## src/rtl/vjtag_gpio_pkg.sv

```systemverilog
// -----------------------------------------------------------------------------
// vjtag_gpio_pkg
//   Shared constants for the vjtag_gpio_regs register slave: the word
//   addresses of every register in the map and the default ID value.
//   Addresses are kept 16 bits wide and cast to the slave's address width
//   at the point of comparison.
// -----------------------------------------------------------------------------
package vjtag_gpio_pkg;

  localparam logic [15:0] REG_ID     = 16'd0;
  localparam logic [15:0] REG_SCRATCH = 16'd1;
  localparam logic [15:0] REG_LED    = 16'd2;
  localparam logic [15:0] REG_SW     = 16'd3;
  localparam logic [15:0] REG_SW_CHG = 16'd4;
  localparam logic [15:0] REG_CNT_LO = 16'd5;
  localparam logic [15:0] REG_CNT_HI = 16'd6;

  localparam logic [15:0] ID_DEFAULT = 16'hA5C3;

endpackage

```

## src/rtl/vjtag_sync2.sv

```systemverilog
// -----------------------------------------------------------------------------
// vjtag_sync2
//   Parameterized-width two-flop synchronizer for bringing asynchronous pins
//   (board switches) into the clk domain. Each bit is synchronized on its
//   own; multi-bit coherence is not guaranteed, which is acceptable for
//   independent switches.
// Ports
//   clk  in  1  system clock
//   rst  in  1  synchronous active-high reset, clears both stages
//   d    in  W  asynchronous input
//   q    out W  synchronized output (two clk edges of latency)
// -----------------------------------------------------------------------------
module vjtag_sync2 #(
  parameter int W = 16
) (
  input  logic         clk,
  input  logic         rst,
  input  logic [W-1:0] d,
  output logic [W-1:0] q
);

  logic [W-1:0] meta_q;
  logic [W-1:0] sync_q;

  // The first stage may go metastable; only the second stage is consumed.
  always_ff @(posedge clk) begin
    if (rst) begin
      meta_q <= '0;
      sync_q <= '0;
    end else begin
      meta_q <= d;
      sync_q <= meta_q;
    end
  end

  assign q = sync_q;

endmodule

```

## src/rtl/vjtag_gpio_regs.sv

```systemverilog
// -----------------------------------------------------------------------------
// vjtag_gpio_regs
//   Register slave sitting behind vjtag_host. Decodes the host's simple
//   address/write/read bus and returns registered read data. Holds the LED
//   output register, synchronized switch inputs, a sticky switch-change
//   register (write-1-to-clear), a scratch register and a read-only ID.
//
//   Register map (word addresses, full-width compare):
//     0 ID (RO)  1 SCRATCH (RW)  2 LED (RW)  3 SW (RO)  4 SW_CHG (RW1C)
//     5 CNT_LO   6 CNT_HI   (only with VJTAG_GPIO_CNT_EN, else unmapped)
//
//   Optional feature macro: VJTAG_GPIO_CNT_EN adds a 32-bit free-running
//   cycle counter. Reading CNT_LO snapshots the upper half so a following
//   CNT_HI read is coherent with it.
//
// Ports
//   clk       in   1       system clock
//   rst       in   1       synchronous active-high reset
//   soft_rst  in   1       synchronous soft reset (registers, not sync/counter)
//   address   in   AW      register word address
//   wvalid    in   1       write request
//   wdata     in   DW      write data
//   wready    out  1       write accept (always 1)
//   rvalid    in   1       read request
//   rready    out  1       read accept (low while a response is pending)
//   rrvalid   out  1       one-cycle read response strobe
//   rdata     out  DW      read response data, held until the next response
//   sw_in     in   GPIO_W  asynchronous switch pins
//   led_out   out  GPIO_W  LED register
// -----------------------------------------------------------------------------
module vjtag_gpio_regs
  import vjtag_gpio_pkg::*;
#(
  parameter int                AW       = 16,
  parameter int                DW       = 16,
  parameter int                GPIO_W   = 16,
  parameter logic [DW-1:0]     ID_VALUE = DW'(ID_DEFAULT),
  parameter logic [GPIO_W-1:0] LED_RST  = '1
) (
  input  logic              clk,
  input  logic              rst,
  input  logic              soft_rst,
  input  logic [AW-1:0]     address,
  input  logic              wvalid,
  input  logic [DW-1:0]     wdata,
  output logic              wready,
  input  logic              rvalid,
  output logic              rready,
  output logic              rrvalid,
  output logic [DW-1:0]     rdata,
  input  logic [GPIO_W-1:0] sw_in,
  output logic [GPIO_W-1:0] led_out
);

  logic [GPIO_W-1:0] led_q,     led_d;
  logic [DW-1:0]     scratch_q, scratch_d;
  logic [GPIO_W-1:0] swChg_q,   swChg_d;
  logic [GPIO_W-1:0] swD_q;
  logic              rdPend_q,  rdPend_d;
  logic              rrvalid_q;
  logic [DW-1:0]     rdata_q;
  logic [DW-1:0]     rdMux;
  logic [GPIO_W-1:0] swS;
  logic              rdAcc;
  logic              wrScratch, wrLed, wrChg;

`ifdef VJTAG_GPIO_CNT_EN
  logic [31:0]       cnt_q;
  logic [31-DW:0]    cntHi_q;
`endif

  vjtag_sync2 #(.W(GPIO_W)) u_sync (
    .clk (clk),
    .rst (rst),
    .d   (sw_in),
    .q   (swS)
  );

  assign wready  = 1'b1;
  assign rready  = ~rdPend_q;
  assign rdAcc   = rvalid & ~rdPend_q;
  assign rrvalid = rrvalid_q;
  assign rdata   = rdata_q;
  assign led_out = led_q;

  // Write decode and next-state for the writable registers. Change capture
  // is applied after the W1C mask so a fresh edge always survives a clear.
  always_comb begin
    wrScratch = wvalid && (address == AW'(REG_SCRATCH));
    wrLed     = wvalid && (address == AW'(REG_LED));
    wrChg     = wvalid && (address == AW'(REG_SW_CHG));

    led_d     = wrLed     ? wdata[GPIO_W-1:0] : led_q;
    scratch_d = wrScratch ? wdata             : scratch_q;
    swChg_d   = swChg_q;
    if (wrChg) begin
      swChg_d = swChg_q & ~wdata[GPIO_W-1:0];
    end
    swChg_d   = swChg_d | (swS ^ swD_q);

    rdPend_d  = rdAcc;
  end

  // Read mux over the current (pre-write) register contents.
  always_comb begin
    rdMux = '0;
    case (address)
      AW'(REG_ID):      rdMux = ID_VALUE;
      AW'(REG_SCRATCH): rdMux = scratch_q;
      AW'(REG_LED):     rdMux = DW'(led_q);
      AW'(REG_SW):      rdMux = DW'(swS);
      AW'(REG_SW_CHG):  rdMux = DW'(swChg_q);
`ifdef VJTAG_GPIO_CNT_EN
      AW'(REG_CNT_LO):  rdMux = cnt_q[DW-1:0];
      AW'(REG_CNT_HI):  rdMux = DW'(cntHi_q);
`endif
      default:          rdMux = '0;
    endcase
  end

  // Register state cleared by both resets; a reset also drops any pending
  // read response.
  always_ff @(posedge clk) begin
    if (rst || soft_rst) begin
      led_q     <= LED_RST;
      scratch_q <= '0;
      swChg_q   <= '0;
      rdPend_q  <= 1'b0;
      rrvalid_q <= 1'b0;
    end else begin
      led_q     <= led_d;
      scratch_q <= scratch_d;
      swChg_q   <= swChg_d;
      rdPend_q  <= rdPend_d;
      rrvalid_q <= rdPend_d;
    end
  end

  // Delayed copy of the synchronized switches for edge detection; belongs
  // to the synchronizer chain, so only the hard reset clears it.
  always_ff @(posedge clk) begin
    if (rst) begin
      swD_q <= '0;
    end else begin
      swD_q <= swS;
    end
  end

  // Response data is captured only on an accepted read and otherwise held.
  always_ff @(posedge clk) begin
    if (rst) begin
      rdata_q <= '0;
    end else if (rdAcc && !soft_rst) begin
      rdata_q <= rdMux;
    end
  end

`ifdef VJTAG_GPIO_CNT_EN
  // Free-running counter; reading CNT_LO snapshots the upper half so the
  // subsequent CNT_HI read belongs to the same 32-bit value.
  always_ff @(posedge clk) begin
    if (rst) begin
      cnt_q   <= '0;
      cntHi_q <= '0;
    end else begin
      cnt_q <= cnt_q + 32'd1;
      if (rdAcc && (address == AW'(REG_CNT_LO))) begin
        cntHi_q <= cnt_q[31:DW];
      end
    end
  end
`endif

endmodule

```

## config.mk

```make
export PLATFORM = asap7
export DESIGN_NAME = vjtag_gpio_regs
export DESIGN_NICKNAME = d
export VERILOG_FILES = /design/src/rtl/vjtag_gpio_pkg.sv /design/src/rtl/vjtag_sync2.sv /design/src/rtl/vjtag_gpio_regs.sv
export SDC_FILE = /design/constraint.sdc
export NUM_CORES = 1
export LEC_CHECK = 0
export BUFFER_PORTS_ARGS = -buffer_cell BUFx4_ASAP7_75t_R
export CAP_MARGIN = 20
export CORE_ASPECT_RATIO = 1.75
export CORE_MARGIN = 1
export CORE_UTILIZATION = 51
export CORNER = TC
export CTS_BUF_LIST = BUFx16f_ASAP7_75t_R
export DETAILED_ROUTE_END_ITERATION = 16
export GPL_TIMING_DRIVEN = 0
export PLACE_DENSITY = 0.77
export SYNTH_ARGS = -nofsm -noshare
export SYNTH_HDL_FRONTEND = slang
export SYNTH_HIERARCHICAL = 1
export SYNTH_MINIMUM_KEEP_SIZE = 0
export SYNTH_SLANG_ARGS = --single-unit
```

## constraint.sdc

```tcl
# times in ps, capacitances in fF
create_clock -name clk -period 215 [get_ports clk]
set_input_delay 0 -clock clk [delete_from_list [all_inputs] [get_ports clk]]
set_output_delay 0 -clock clk [all_outputs]
set_load 2 [all_outputs]
```

==> results.yml <==
status:
  status: "completed"
global_route:
  grt_util_all_layers: 0.101
  grt_overflow: 0
  grt_start_max_net_pins: 17
  first_global_vias: 4853
  grt_first_pass_wirelength_mm: 2.30
sta:
  min_period_over_period: 0.982
  clock.fmax_mhz: 4740
  slew_violations: 0
  tightest_slew_ps: 70.9
  period_needed_ps: 211
  maxSlewHeadroom: 0.779
  hold_violations: 0
  worst_slack_ps: 3.92
  setup_viol: 0
  rsz0062_at_grt: "no"
  clock_skew_ps: 4.98
detailed_routing:
  wl_per_cell_um: 1.89
  routed_via_density: 6.27
  drt_wl_total_mm: 1.46
  drt-initial-drc-count: 109
  vias: 4851
  ant_nets: 0
  route.detailed.drc: 0
  firstDrtPassIters: 3
cts:
  cts_max_path_buffers: 2
  cts_buffers: 17
  cts.sinks: 113
  cts_tree: "done"
  clock-root-buffer: "BUFx16f"
  clock_latency_ps: 58
  h-tree-depth: 4
  clk_pin_slew_ps: 10
critical_path:
  crit_path_end_kind: "register"
  r2r_slack_ps: 4
  critPathLaunch: "address[13]"
  worstRegToRegCells: 4
  worstPathMaxFanout: 10
  critPathRequiredTime_ps: 255
  crit-reg2reg-capture: "rdata[7]"
  endpoint: "scratch_q[2]"
  start_kind: "input pin"
  worstReg2RegStart: "rrvalid"
  crit_type: "in2reg"
  cp.arrival_ps: 251
final_layout:
  nets: 703
  syn_to_final_growth_pct: 36.5
  stdcell_count: 774
  num_antenna_cells: 0
  drive_gt1_frac: 0.502
  fin_area_um2: 93.3
floorplanning:
  die_w_um: 10.8
  rows: 56
  start_util: 0.520
  dieArea_um2: 186
  die_h_um: 17.3
  core_um2: 131
  io_pins: 88
placed_design:
  io_buffers: 86
  dp_hpwl_mm: 1.07
  routabilityCongestion: 0.573
  placed_cells: 670
  dp_slack_ps: -53.0
  postPlaceCellArea_um2: 80.4
power:
  vdd_drop_max_uv: 9290
  p_int_mw: 1.41
  comb_power_share: 0.082
  switching_power_mw: 0.375
  pwr-share-seq: 0.369
  sw_frac_of_total: 0.210
  clock_power_share: 0.550
  p_per_area_nw_per_um2: 19100
  power.leakage_nw: 92.7
synthesis:
  synth_top_cell_area_share: 0.482
  synth-seq-cells: 113
  syn_nets: 525
  ys_seq_area_frac: 0.482
  synth_top_cell_by_area: "DFFHQNx1"
  synth.distinct_cells: 34
  yosysWarnings: 33
  syn_area_um2: 68.4
  synthCells: 472
  synth_area_leaders: "DFFHQNx1 (48%), OA211x2 (4.6%), NAND2x1 (4.1%), INVx1 (3.9%), XOR2x2 (3.8%)"
  syn_avg_cell_area_um2: 0.145
flow_run:
  maxCapViolations: 0
worst_hold_path:
  hp-class: "in2reg"
==> cells in the final DEF (no fill, tap or decap), types with 7 or more instances in the layout <==
cell,count
AOI21x1,16
NAND2x1,32
DFFHQNx1,113
XOR2x2,16
BUFx4,86
AND2x2,22
AND2x4,10
OR3x1,11
AOI22x1,11
NOR2x1,19
AOI221x1,11
BUFx16f,21
BUFx2,87
BUFx6f,7
OR2x2,21
OA211x2,27
OA21x2,11
INVx1,62
AO21x1,28
==> power by group through the flow <==
| stage | registers (mW) | logic [mW] | clock network (mW) |
|---|---|---|---|
| finish | 0.659 | 0.146 | 0.982 |
| global route | 0.658 | 0.152 | 1.01 |
| floorplan | 0.671 | 0.0719 | 0 |
| global placement | 0.672 | 0.120 | 0 |
| CTS | 0.659 | 0.145 | 0.987 |
| detailed placement | 0.672 | 0.122 | 0 |
==> metal layers <==
| metal | wire length, µm | global-route usage | part of all wire |
|---|---|---|---|
| M3 | 832 | 0.234 | 0.57 |
| M7 | 0 | 0 | 0 |
| M2 | 465 | 0.177 | 0.32 |
| M4 | 99 | 0.0351 | 0.068 |
| M6 | 0 | 0 | 0 |
| M5 | 66 | 0.0396 | 0.045 |
==> final cells by class <==
| type | instances | area (µm²) |
|---|---|---|
| Buffer | 27 | 2.93 |
| Timing Repair Buffer | 159 | 14.1 |
| Tap cell | 112 | 3.27 |
| Sequential cell | 113 | 33.0 |
| Inverter | 62 | 2.81 |
| Tie cell | 1 | 0.0437 |
| Fill cell | 641 | 38.2 |
| Clock inverter | 10 | 0.612 |
| Multi-Input combinational cell | 269 | 29.8 |
| Clock buffer | 21 | 6.74 |
==> cells in the mapped netlist <==
library cell / instances
NOR3x1: 1
NAND2x1: 32
AOI221x1: 11
OR4x1: 6
NAND3x1: 1
XOR2x2: 16
BUFx6f: 6
OAI22x1: 5
AOI21x1: 16
OR4x2: 1
AND4x1: 2
OR3x2: 1
DFFHQNx1: 113
BUFx12f: 2
OA21x2: 11
AO21x2: 4
OR5x1: 1
INVx1: 61
AOI22x1: 11
AND2x4: 10
AO21x1: 28
INVx8: 1
TIEHIx1: 1
OR3x1: 12
AND3x1: 3
AO221x1: 5
OR2x2: 21
NOR2x1: 19
AND5x1: 3
AND2x2: 22
OA211x2: 27
BUFx3: 2
BUFx2: 16
BUFx4f: 1
==> kinds of logic after synthesis <==
family	after synthesis	share of synthesized area
AND/OR/NAND/NOR	135	0.188
AO/OA/AOI/OAI	118	0.209
flip-flops	113	0.482
buffers and inverters	89	0.0830
XOR/XNOR	16	0.0375
other	1	0.000640
==> worst max-delay path, cell delays in order <==
cell and delay [ps]:
BUFx4 23, OR4x1 49, OR4x1 52, OR3x2 51, BUFx6f 31, NAND2x1 14, OA211x2 28
==> flip-flops by register name, summed over array words and instances, names as in the netlist <==
name and flops:
rdata 16, led_out 16, swChg_q 16, u_sync/meta_q 16, swD_q 16, u_sync/q 16, scratch_q 16, rrvalid 1
==> worst min-delay path by stage <==
stage / slack (ps) / depth (start not counted) / to / startpoint
floorplan: -2 / 1 / rdata[15] / rst
global placement: 29 / 2 / u_sync/meta_q[9] / sw_in[9]
detailed placement: 30 / 2 / u_sync/meta_q[11] / sw_in[11]
CTS: 0.4 / 3 / scratch_q[9] / wdata[9]
global route: 0.06 / 4 / u_sync/meta_q[7] / sw_in[7]
finish: 2 / 4 / u_sync/q[0] / rst
==> repair_timing <==
action	CTS	global route
hold buffers	68	4
resized for setup	5	0
endpoints found under the hold margin	72	4
setup endpoints to repair	11	0
setup buffers	1	0
==> stage by stage <==
stage	hold WS (ps)	power, mW	utilization	setup TNS (ps)
floorplan	-1.89	0.743	-	-140
global placement	29.4	0.792	0.612	-2270
detailed placement	29.6	0.794	0.612	-2338
CTS	0.390	1.79	0.707	0
global route	0.0570	1.82	0.710	0
finish	2.45	1.79	0.710	0
No activity file was read; power rests on OpenSTA's default activity.
